**config.mk**
```make
export PLATFORM = asap7
export DESIGN_NAME = regaddr_select_pipe_flat
export DESIGN_NICKNAME = d
export VERILOG_FILES = /design/src/rtl/proc_pkg.sv /design/src/rtl/regaddr_select_pipe_if.sv /design/src/rtl/skid_buffer.sv /design/src/rtl/regaddr_select_pipe.sv /design/src/flat_wrapper.sv
export SDC_FILE = /design/constraint.sdc
export NUM_CORES = 1
export LEC_CHECK = 0
export BUFFER_PORTS_ARGS = -buffer_cell BUFx2_ASAP7_75t_R
export CORE_ASPECT_RATIO = 1.5
export CORE_UTILIZATION = 48
export CORNER = WC
export DETAILED_ROUTE_END_ITERATION = 10
export GPL_TIMING_DRIVEN = 0
export PLACE_DENSITY = 0.79
export RECOVER_POWER = 100
export SYNTH_ARGS = -nofsm -noshare
export SYNTH_HDL_FRONTEND = slang
export SYNTH_HIERARCHICAL = 1
export SYNTH_MINIMUM_KEEP_SIZE = 0
export SYNTH_SLANG_ARGS = --single-unit
```
**constraint.sdc**
```tcl
# times in ps, capacitances in fF
create_clock -name clk -period 334 [get_ports clk]
set_input_delay 33.4 -clock clk [delete_from_list [all_inputs] [get_ports clk]]
set_output_delay 33.4 -clock clk [all_outputs]
set_load 10 [all_outputs]
```
**src/rtl/proc_pkg.sv**
```systemverilog
// Shared decode-stage constants, select codes and the skid-buffer state type.
package proc_pkg;

  localparam int unsigned REG_ADDR_W  = 5;
  localparam int unsigned NUM_SRC_DEF = 3;
  localparam int unsigned SEL_W_DEF   = 2;

  // Select codes for the instruction register-address fields
  localparam logic [1:0] SEL_RM = 2'd0;
  localparam logic [1:0] SEL_RT = 2'd1;
  localparam logic [1:0] SEL_RD = 2'd2;

  // Occupancy of the 2-entry output buffer
  typedef enum logic [1:0] {
    EMPTY = 2'd0,
    ONE   = 2'd1,
    TWO   = 2'd2
  } skid_state_e;

endpackage

```
**src/rtl/regaddr_select_pipe_if.sv**
```systemverilog
// Upstream (fields/select) and downstream (address/error) handshake bundle.
interface regaddr_select_pipe_if #(
  parameter int unsigned ADDR_W  = 5,
  parameter int unsigned NUM_SRC = 3,
  parameter int unsigned SEL_W   = 2
);

  logic [NUM_SRC*ADDR_W-1:0] in_fields;
  logic [SEL_W-1:0]          in_sel;
  logic                      in_valid;
  logic                      in_ready;
  logic [ADDR_W-1:0]         out_addr;
  logic                      out_err;
  logic                      out_valid;
  logic                      out_ready;

  // Producer of fields and consumer of addresses
  modport master (
    output in_fields, in_sel, in_valid, out_ready,
    input  in_ready, out_addr, out_err, out_valid
  );

  // The select pipe itself
  modport slave (
    input  in_fields, in_sel, in_valid, out_ready,
    output in_ready, out_addr, out_err, out_valid
  );

endinterface

```
**src/rtl/skid_buffer.sv**
```systemverilog
// Generic WIDTH-bit, 2-entry valid/ready buffer with a registered in_ready.
module skid_buffer
  import proc_pkg::*;
#(
  parameter int unsigned WIDTH = 8
) (
  input  logic             clk,
  input  logic             reset,
  input  logic [WIDTH-1:0] in_data_i,
  input  logic             in_valid_i,
  output logic             in_ready_o,
  output logic [WIDTH-1:0] out_data_o,
  output logic             out_valid_o,
  input  logic             out_ready_i
);

  skid_state_e      state_q, state_d;
  logic [WIDTH-1:0] main_q, main_d;
  logic [WIDTH-1:0] skid_q, skid_d;
  logic             in_ready_q;
  logic             out_valid_q;
  logic             accept_c;
  logic             deliver_c;

  assign accept_c    = in_valid_i && in_ready_q;
  assign deliver_c   = out_valid_q && out_ready_i;
  assign in_ready_o  = in_ready_q;
  assign out_valid_o = out_valid_q;
  assign out_data_o  = main_q;

  // State and storage registers; handshake flags follow the next state
  always_ff @(posedge clk) begin
    if (reset) begin
      state_q     <= EMPTY;
      main_q      <= '0;
      skid_q      <= '0;
      in_ready_q  <= 1'b0;
      out_valid_q <= 1'b0;
    end else begin
      state_q     <= state_d;
      main_q      <= main_d;
      skid_q      <= skid_d;
      in_ready_q  <= (state_d != TWO);
      out_valid_q <= (state_d != EMPTY);
    end
  end

  // Next-state and storage steering from accept/deliver events
  always_comb begin
    state_d = state_q;
    main_d  = main_q;
    skid_d  = skid_q;
    case (state_q)
      EMPTY: begin
        if (accept_c) begin
          state_d = ONE;
          main_d  = in_data_i;
        end
      end
      ONE: begin
        if (accept_c && deliver_c) begin
          main_d = in_data_i;
        end else if (accept_c) begin
          state_d = TWO;
          skid_d  = in_data_i;
        end else if (deliver_c) begin
          state_d = EMPTY;
        end
      end
      TWO: begin
        if (deliver_c) begin
          state_d = ONE;
          main_d  = skid_q;
        end
      end
      default: state_d = EMPTY;
    endcase
  end

endmodule

```
**src/rtl/regaddr_select_pipe.sv**
```systemverilog
// Register-address select: picks one of NUM_SRC fields, flags bad selects,
// and registers the result behind a 2-entry skid buffer.
module regaddr_select_pipe
  import proc_pkg::*;
#(
  parameter int unsigned ADDR_W  = REG_ADDR_W,
  parameter int unsigned NUM_SRC = NUM_SRC_DEF,
  parameter int unsigned SEL_W   = SEL_W_DEF
) (
  input  logic                  clk,
  input  logic                  reset,
  regaddr_select_pipe_if.slave  bus
);

  localparam int unsigned ITEM_W = ADDR_W + 1;

  logic [ADDR_W-1:0] sel_addr_c;
  logic              sel_err_c;
  logic [ITEM_W-1:0] item_out;

  // Field mux; a select with no matching field yields addr 0 and err 1
  always_comb begin
    sel_addr_c = '0;
    sel_err_c  = 1'b1;
    for (int unsigned i = 0; i < NUM_SRC; i++) begin
      if (bus.in_sel == SEL_W'(i)) begin
        sel_addr_c = bus.in_fields[i*ADDR_W +: ADDR_W];
        sel_err_c  = 1'b0;
      end
    end
  end

  skid_buffer #(
    .WIDTH (ITEM_W)
  ) u_skid (
    .clk         (clk),
    .reset       (reset),
    .in_data_i   ({sel_err_c, sel_addr_c}),
    .in_valid_i  (bus.in_valid),
    .in_ready_o  (bus.in_ready),
    .out_data_o  (item_out),
    .out_valid_o (bus.out_valid),
    .out_ready_i (bus.out_ready)
  );

  assign bus.out_err  = item_out[ADDR_W];
  assign bus.out_addr = item_out[ADDR_W-1:0];

endmodule

```
**src/flat_wrapper.sv**
```systemverilog
// flat-port wrapper written by rule: the top's interface ports become plain ports
module regaddr_select_pipe_flat import proc_pkg::*;
#(
  parameter int unsigned ADDR_W  = REG_ADDR_W,
  parameter int unsigned NUM_SRC = NUM_SRC_DEF,
  parameter int unsigned SEL_W   = SEL_W_DEF
)
  (clk, reset, bus_in_fields, bus_in_sel, bus_in_valid, bus_out_ready, bus_in_ready, bus_out_addr, bus_out_err, bus_out_valid);
  regaddr_select_pipe_if #(.ADDR_W(ADDR_W), .NUM_SRC(NUM_SRC), .SEL_W(SEL_W)) bus_i ();
  input  logic clk;
  input  logic reset;
  input wire logic [$bits(bus_i.in_fields)-1:0] bus_in_fields;
  input wire logic [$bits(bus_i.in_sel)-1:0] bus_in_sel;
  input wire logic [$bits(bus_i.in_valid)-1:0] bus_in_valid;
  input wire logic [$bits(bus_i.out_ready)-1:0] bus_out_ready;
  output wire logic [$bits(bus_i.in_ready)-1:0] bus_in_ready;
  output wire logic [$bits(bus_i.out_addr)-1:0] bus_out_addr;
  output wire logic [$bits(bus_i.out_err)-1:0] bus_out_err;
  output wire logic [$bits(bus_i.out_valid)-1:0] bus_out_valid;
  assign bus_i.in_fields = bus_in_fields;
  assign bus_i.in_sel = bus_in_sel;
  assign bus_i.in_valid = bus_in_valid;
  assign bus_i.out_ready = bus_out_ready;
  assign bus_in_ready = bus_i.in_ready;
  assign bus_out_addr = bus_i.out_addr;
  assign bus_out_err = bus_i.out_err;
  assign bus_out_valid = bus_i.out_valid;
  regaddr_select_pipe #(.ADDR_W(ADDR_W), .NUM_SRC(NUM_SRC), .SEL_W(SEL_W)) u_core (.clk(clk), .reset(reset), .bus(bus_i));
endmodule
```
==> flow_summary.toml, run 1 <==
[place]
routabilityCongestion = 0.512
dp_hpwl_um = 236
placed_area_um2 = 17.9
placed_cells_incl_taps = 195
port_buffers = 28

[floorplan]
initial_core_util_pct = 50.4
die_h_um = 8.72
row_count = 24
boundaryPins = 29
core_area_um2 = 28.7
die_w_um = 6.48
die_area_um2 = 56.5

[job]
maxCapViolations = 0

[cts]
cts_buffer_depth = 2
cts_root_buffer = "BUFx2"
cts.clk_slew.worst_paths_ps = 46
numCtsBuffers = 3
cts_tree = "done"
htreeDepth = 1
clkSinkCount = 16
clock_latency_ps = 64

[synth]
postSynthCellCount = 119
ys_ff_latch = 16
seq_area_frac_synth_pct = 32.3
synth.distinct_cells = 25
yosysWarnings = 34
async_reset_ff_share_pct = 0
yosys_most_used_dff = "DFFHQNx1"
syn_avg_cell_area_um2 = 0.121
syn_nets = 140
syn-cell-area_um2 = 14.4

[timing]
finClkSkew_ps = 7.41
worstMarginPinSlew_ps = 99.7
hold_violations = 0
setup_ws_ps = -15.5
rsz0062_at_grt = "true"
relSlewSlack_pct = 68.8
setup_viol = 7
drv_slew = 0
finalCriticalPeriod_ps = 350
fin_crit_sh_pct = 105
fmaxAchievable_mhz = 2860

[detailed_routing]
routed_wire_length_per_instance_um = 1.42
route.m3.wl_um = 151
dr.first_iter.drc_count = 27
wl_m2_um = 92
route.m4.wl_um = 28
vias = 1174
drcViolationCount = 0
drtAntennaViolNets = 0
via_per_inst = 5.90
dr.pass1.iters = 2
finalWirelength_um = 282

[hold_path]
hold_path.class = "in2reg"
hp-start = "reset"
hold_depth = 3
hold_end = "u_core/u_skid/state_q[0]"

[worst_setup_path]
crit_arrival_ps = 393
worstSetupPathType = "reg2reg"
timing.rr.end = "u_core/u_skid/out_data_o[2]"
startpoint_type = "flip-flop"
cp_top_family = "simple AND/OR/NAND/NOR gates"
worstPathCellList = "INVx3 > BUFx12f > OR4x2 > NAND3x2 > AO21x2"
r2r_cells = 5
slowest_delay_ps = 99
cp.required_ps = 377
cp_max_fo = 8
path_buf_inv = 2
r2r_slack_ps = -16
startpoint = "u_core/u_skid/state_q[1]"
crit_slowest_cell = "DFFHQNx1"
endpoint_kind = "flip-flop"
r2r_start = "u_core/u_skid/state_q[1]"

[layout]
num_antenna_cells = 0
fill_cells = 152
drive_gt1_share_pct = 56.3
instances_no_fill = 199
final_area_um2 = 18.4
num-nets-final = 174
areaGrowthSynthToFinish_pct = 27.0

[power]
ir_drop_v = 0.00211
leakagePower_nw = 244
power_density_nw_per_um2 = 5560

[grt]
grt_max_degree = 11
first_global_vias = 1218
grt_pass1_wl_um = 482
grtUsageTotal_pct = 6.45
overflow = 0

[status]
violations = "negative setup slack"
outcome = "finished, violations left"
[how the worst max path moves through the flow]
stage | to | cells after the start
after CTS | u_core/u_skid/out_data_o[0] | 5
after global routing | u_core/u_skid/out_data_o[0] | 5
after detailed placement | u_core/u_skid/out_data_o[0] | 5
after floorplan | u_core/u_skid/skid_q[0] | 5
after global placement | u_core/u_skid/out_data_o[1] | 5
final | u_core/u_skid/out_data_o[2] | 5
[per-layer routing]
metal | track usage, % | share of wire (%) | up-vias
M3 | 14.5 | 54 | 64
M4 | 2.83 | 9.9 | 8
M6 | 0 | 0 | 0
M2 | 10.6 | 33 | 615
M1 | - | - | 487
M7 | 0 | 0 | -
M5 | 3.15 | 3.2 | 0
[cells in the final DEF (no fill, tap or decap)]
master    netlist  routed
BUFx6f          0       2
BUFx12f         1       1
INVx3           1       2
OR3x1           6       6
AO22x2          5       5
OR3x2           1       1
AOI21x1         2       2
INVx2           3       2
AND2x2          9       9
AO21x2          7       6
AO221x1         1       1
OR5x2           1       1
NOR2x2          0       1
INVx1          17      17
AND5x1          6       6
NOR3x1          1       1
NAND3x2         1       1
NAND2x1         2       2
OR4x2           1       2
OA211x2        12      12
BUFx3           7       4
DFFHQNx1       16      16
AO21x1         13      14
OA21x2          2       2
BUFx2           1      34
OR4x1           2       1
[state kept, by name (all words and copies together) (netlist names)]
register,flops
u_core/u_skid/skid_q,6
u_core/u_skid/out_data_o,6
u_core/u_skid/in_ready_o,1
u_core/u_skid/out_valid_o,1
u_core/u_skid/state_q,2
[worst min-delay path, delay by kind of cell]
family	cells	cell delay, ps
buffers and inverters	2	50
AO/OA/AOI/OAI	1	14
[report_power, final]
group          leakage (nW)  internal, mW  switching [mW]
sequential             42.0        0.0478         0.00131
combinational           199        0.0151          0.0170
clock                  2.83       0.00726          0.0133
total                   244        0.0701          0.0316
[cells in the mapped netlist, types with 2 or more instances]
| master | instances | area (um2) |
|---|---|---|
| AO21x2 | 7 | 0.714 |
| AND5x1 | 6 | 0.700 |
| OA21x2 | 2 | 0.204 |
| OA211x2 | 12 | 1.40 |
| OR3x1 | 6 | 0.525 |
| AND2x2 | 9 | 0.787 |
| OR4x1 | 2 | 0.204 |
| AOI21x1 | 2 | 0.233 |
| NAND2x1 | 2 | 0.175 |
| BUFx3 | 7 | 0.612 |
| INVx1 | 17 | 0.744 |
| INVx2 | 3 | 0.175 |
| DFFHQNx1 | 16 | 4.67 |
| AO22x2 | 5 | 0.729 |
| AO21x1 | 13 | 1.14 |
[area by class of cell]
class / count / area (um2) / area share, %
Buffer: 6 / 0.744 / 4.05
Clock buffer: 3 / 0.219 / 1.19
Inverter: 21 / 1.01 / 5.48
Multi-Input combinational cell: 73 / 7.90 / 43.1
Sequential cell: 16 / 4.67 / 25.4
Tap cell: 48 / 1.40 / 7.63
Timing Repair Buffer: 32 / 2.42 / 13.2
[logic make-up after synthesis]
group / share of synthesized area (%)
flip-flops: 32.3
AND/OR/NAND/NOR: 22.7
buffers and inverters: 13.4
AO/OA/AOI/OAI: 31.6
[per-stage QoR]
stage / hold slack [ps] / utilization [%] / worst slack [ps] / setup TNS [ps] / power [mW]
3_3_place_gp: 62.3 / 62.4 / -3.45 / -18.1 / 0.0821
3_5_place_dp: 61.9 / 62.4 / -7.72 / -45.6 / 0.0825
2_1_floorplan: 24.7 / - / 6.05 / 0 / 0.0753
4_1_cts: 8.15 / 64.2 / -8.95 / -28.9 / 0.101
6_report: 6.67 / 64.0 / -15.5 / -91.7 / 0.102
5_1_grt: 8.38 / 64.0 / -19.1 / -138 / 0.104
[repair_timing]
action / CTS / global route
pin swaps: 4 / 11
endpoints found under the hold margin: 3 / 0
setup buffers: 2 / 1
endpoints found under the setup margin: 6 / 13
hold buffers: 1 / 0
resized for setup: 0 / 4
Power figures use the tool's default switching activity.
==> inputs of run 2 (changes only) <==
--- a/config.mk
+++ b/config.mk
@@ -7,7 +7,7 @@
 export LEC_CHECK = 0
 export BUFFER_PORTS_ARGS = -buffer_cell BUFx2_ASAP7_75t_R
 export CORE_ASPECT_RATIO = 1.5
-export CORE_UTILIZATION = 48
+export CORE_UTILIZATION = 50
 export CORNER = WC
 export DETAILED_ROUTE_END_ITERATION = 10
 export GPL_TIMING_DRIVEN = 0
==> constraint.sdc (replaced) <==
# times in ps, capacitances in fF
create_clock -name clk -period 410 [get_ports clk]
set_input_delay 41 -clock clk [delete_from_list [all_inputs] [get_ports clk]]
set_output_delay 41 -clock clk [all_outputs]
set_load 10 [all_outputs]
==> flow_summary.toml, run 2 (same netlist as run 1, synthesis figures left out) <==
[worst_setup_path]
r2r_cells = 5
cp.required_ps = 474
startpoint_type = "flip-flop"
crit_arrival_ps = 430
cp_max_fo = 10
endpoint_kind = "flip-flop"
r2r_slack_ps = 43
worstSetupPathType = "reg2reg"

[layout]
layout_common_cells = "39 x BUFx2, 19 x INVx1, 16 x DFFHQNx1"
num-nets-final = 174
final_common_cell = "BUFx2"
num_antenna_cells = 0
drive_gt1_share_pct = 53.0
utilization_pct = 64.4
areaGrowthSynthToFinish_pct = 24.7

[timing]
finClkSkew_ps = 5.38
finalCriticalPeriod_ps = 367
worstMarginPinSlew_ps = 105
fin_crit_sh_pct = 89.4
relSlewSlack_pct = 67.1
tns_ps = 0
hold_violations = 0
fmaxAchievable_mhz = 2730
rsz0062_at_grt = "false"
drv_slew = 0
setup_viol = 0

[grt]
gr-usage-m3_pct = 14.7
grtUsageTotal_pct = 6.49
overflow = 0
first_global_vias = 1169
grt_max_degree = 11
top_usage_layer = "M3"
grtUsagem2_pct = 11.2
use_m4_pct = 2.43
grt_pass1_wl_um = 477

[power]
leakagePower_nw = 230
clkPwrFrac_pct = 20.5
p_int_mw = 0.0566
ir_drop_v = 0.00143
p_sw_share_pct = 31.0
p_sw_mw = 0.0255
power_density_nw_per_um2 = 4570
p_comb_share_pct = 31.1
seq_power_share_pct = 48.4

[floorplan]
row_count = 24
boundaryPins = 29
die_area_um2 = 54.8
initial_core_util_pct = 51.6
die_h_um = 8.58
die_w_um = 6.39
core_area_um2 = 28.0

[place]
dp_hpwl_um = 235
port_buffers = 28
routabilityCongestion = 0.515

[detailed_routing]
routed_wire_length_per_instance_um = 1.39
dr.pass1.iters = 2
drcViolationCount = 0
drtAntennaViolNets = 0
finalWirelength_um = 277
dr.first_iter.drc_count = 24
vias = 1177
via_per_inst = 5.91

[hold_path]
hold_path.class = "in2reg"
hold_depth = 3

[cts]
numCtsBuffers = 3
cts.clk_slew.worst_paths_ps = 43
cts_tree = "done"
cts_buffer_depth = 2
clkSinkCount = 16
cts_resized = 0
htreeDepth = 1
clock_latency_ps = 64
cts_setup_buffers = 0
cts_root_buffer = "BUFx2"

[status]
outcome = "finished, final reports clean"

[job]
maxCapViolations = 0
run 2: final cells by class:
type,count,area (um2)
clock buffers,3,0.219
flip-flops and latches,16,4.67
fillers,162,9.97
plain buffers,9,0.860
inverters,21,0.948
repair buffers,29,2.11
well taps,48,1.40
multi-input cells,73,7.81
run 2: timing repair:
action	in CTS	in global routing
endpoints found under the setup margin	0	0
hold buffers	1	0
hold endpoints to repair	3	0
run 2: power by group through the flow:
| stage | Clock (mW) | Sequential [mW] | Combinational [mW] |
|---|---|---|---|
| after floorplan | 0 | 0.0413 | 0.0200 |
| after detailed placement | 0 | 0.0415 | 0.0258 |
| after global routing | 0.0178 | 0.0400 | 0.0265 |
| after CTS | 0.0167 | 0.0400 | 0.0259 |
| after global placement | 0 | 0.0415 | 0.0254 |
| final | 0.0169 | 0.0399 | 0.0256 |
run 2: metal layers:
layer  routed length [um]  up-vias
M6                      0        0
M1                      -      487
M5                     10        0
M2                     94      606
M7                      0        -
M4                     25       10
M3                    147       74
run 2: final timing paths:
check,from,end
max,u_core/u_skid/state_q[0],u_core/u_skid/skid_q[2]
min,reset,u_core/u_skid/state_q[0]
max reg2reg,u_core/u_skid/state_q[0],u_core/u_skid/skid_q[2]
min reg2reg,u_core/u_skid/out_data_o[3],u_core/u_skid/out_data_o[3]
run 2: worst max-delay path: stages, from the launching register on:
cell and delay, ps:
DFFHQNx1 90, BUFx2 56, AO21x1 68, NOR2x1 58
OA211x2 63, BUFx2 31
run 2: stage by stage:
step	std cells	hold WS [ps]	power [mW]	cell area, um2	setup WS (ps)
2_1_floorplan	119	32.3	0.0613	14.4	74.8
3_3_place_gp	195	70.7	0.0669	17.9	71.5
3_5_place_dp	195	70.4	0.0672	17.9	68.1
4_1_cts	199	16.9	0.0826	18.2	64.0
5_1_grt	199	18.0	0.0843	18.0	37.5
6_report	199	15.9	0.0823	18.0	43.4
==> inputs of run 3 (changes only) <==
--- a/config.mk
+++ b/config.mk
@@ -10,7 +10,7 @@
 export CORE_UTILIZATION = 50
 export CORNER = WC
 export DETAILED_ROUTE_END_ITERATION = 10
-export GPL_TIMING_DRIVEN = 0
+export MAX_ROUTING_LAYER = M5
 export PLACE_DENSITY = 0.79
 export RECOVER_POWER = 100
 export SYNTH_ARGS = -nofsm -noshare
==> constraint.sdc (replaced) <==
# times in ps, capacitances in fF
create_clock -name clk -period 380 [get_ports clk]
set_input_delay 38 -clock clk [delete_from_list [all_inputs] [get_ports clk]]
set_output_delay 38 -clock clk [all_outputs]
set_load 10 [all_outputs]
==> flow_summary.toml, run 3 (same netlist as run 1, synthesis figures left out) <==
[layout]
num-nets-final = 166
layout_common_cells = "33 x BUFx2, 18 x INVx1, 16 x DFFHQNx1"
num_antenna_cells = 0
fill_cells = 168
final_common_cell = "BUFx2"
drive_gt1_share_pct = 51.4
areaGrowthSynthToFinish_pct = 20.3
final_area_um2 = 17.4

[detailed_routing]
vias = 1118
dr.pass1.iters = 3
via_per_inst = 5.82
routed_wire_length_per_instance_um = 1.41
drtAntennaViolNets = 0
drcViolationCount = 0
dr.first_iter.drc_count = 34
finalWirelength_um = 270

[cts]
numCtsBuffers = 3
cts.clk_slew.worst_paths_ps = 45
cts_tree = "done"
clkSinkCount = 16
cts_setup_buffers = 0
clock_latency_ps = 64
htreeDepth = 1
cts_buffer_depth = 2
cts_root_buffer = "BUFx2"

[power]
p_sw_mw = 0.0277
p_comb_share_pct = 28.8
ir_drop_v = 0.00193
p_sw_share_pct = 30.1
leakagePower_nw = 206
p_int_mw = 0.0639
seq_power_share_pct = 46.9
power_density_nw_per_um2 = 5280
clkPwrFrac_pct = 24.2

[worst_setup_path]
slowest_delay_ps = 98
timing.rr.end = "u_core/u_skid/out_data_o[0]"
r2r_cells = 4
cp.required_ps = 424
crit_slowest_cell = "DFFHQNx1"
cp_max_fo = 12
worstPathCellList = "INVx3 > OR4x1 > NAND3x2 > AO21x2"
worstSetupPathType = "reg2reg"
r2r_start = "u_core/u_skid/state_q[1]"
crit_arrival_ps = 386
path_buf_inv = 1
startpoint_type = "flip-flop"
endpoint_kind = "flip-flop"
cp_top_family = "simple AND/OR/NAND/NOR gates"
r2r_slack_ps = 39

[timing]
fin_crit_sh_pct = 89.8
finalCriticalPeriod_ps = 341
rsz0062_at_grt = "false"
hold_violations = 0
setup_viol = 0
relSlewSlack_pct = 54.9
finClkSkew_ps = 6.04
worstMarginPinSlew_ps = 144
tns_ps = 0
drv_slew = 0
fmaxAchievable_mhz = 2930

[place]
port_buffers = 28
placed_area_um2 = 17.0
routabilityCongestion = 0.587
dp_hpwl_um = 233

[grt]
grt_pass1_wl_um = 471
grt_max_degree = 20
first_global_vias = 1169
grtUsageTotal_pct = 8.33
overflow = 0

[hold_path]
hold_end = "u_core/u_skid/state_q[0]"
hold_depth = 3
hp-start = "reset"
hold_path.class = "in2reg"

[job]
maxCapViolations = 0

[floorplan]
row_count = 24
initial_core_util_pct = 51.6
die_w_um = 6.39
die_h_um = 8.58
die_area_um2 = 54.8
boundaryPins = 29
core_area_um2 = 28.0

[status]
outcome = "finished, final reports clean"
run 3: worst min-delay path, delay by kind of cell:
| family | cells | cell delay, ps |
|---|---|---|
| compound gates | 1 | 15 |
| buf+inv | 2 | 50 |
run 3: metrics by stage:
step	power [mW]	instances	util, %	hold WS (ps)	worst slack, ps
finish	0.0918	192	62.1	12.7	38.7
global route	0.0944	192	62.1	11.8	27.1
CTS	0.0922	192	62.2	11.7	43.9
detailed placement	0.0712	187	60.8	67.2	50.3
global placement	0.0708	187	60.8	65.8	55.8
floorplan	0.0661	119	-	29.3	44.8
run 3: per-layer routing:
layer / wire, um / share of wire (%) / GRT usage, % / vias up
M1: - / - / - / 472
M2: 89 / 33 / 10.8 / 595
M3: 149 / 55 / 14.7 / 43
M4: 22 / 8.1 / 2.66 / 8
M5: 9 / 3.3 / 2.69 / 0
M6: 0 / 0 / - / 0
M7: 0 / 0 / - / -
run 3: power by group through the flow:
stage	combinational, mW	sequential, mW	clock (mW)
global placement	0.0261	0.0447	0
global route	0.0275	0.0432	0.0237
CTS	0.0266	0.0431	0.0225
detailed placement	0.0264	0.0448	0
finish	0.0265	0.0431	0.0222
floorplan	0.0215	0.0446	0
run 3: area by class of cell:
class	instances	area, um2	share of cell area [%]
sequential	16	4.67	26.8
tap	48	1.40	8.05
clock buffer	4	0.335	1.93
timing repair buffer	30	2.19	12.6
multi-input combinational	73	7.81	45.0
inverter	21	0.977	5.62
run 3: what timing repair did:
item | in CTS | in global routing
hold buffers | 1 | 0
gates resized for setup | 0 | 0
hold endpoints to repair | 3 | 0
run 3: worst max path at each step:
stage	start	end	slack [ps]	cells after the start
CTS	u_core/u_skid/state_q[1]	u_core/u_skid/out_data_o[0]	44	4
global placement	u_core/u_skid/state_q[1]	u_core/u_skid/out_data_o[2]	56	4
floorplan	u_core/u_skid/out_valid_o	u_core/u_skid/skid_q[0]	45	5
global route	u_core/u_skid/state_q[1]	u_core/u_skid/out_data_o[1]	27	4
detailed placement	u_core/u_skid/state_q[1]	u_core/u_skid/out_data_o[0]	50	4
finish	u_core/u_skid/state_q[1]	u_core/u_skid/out_data_o[0]	39	4
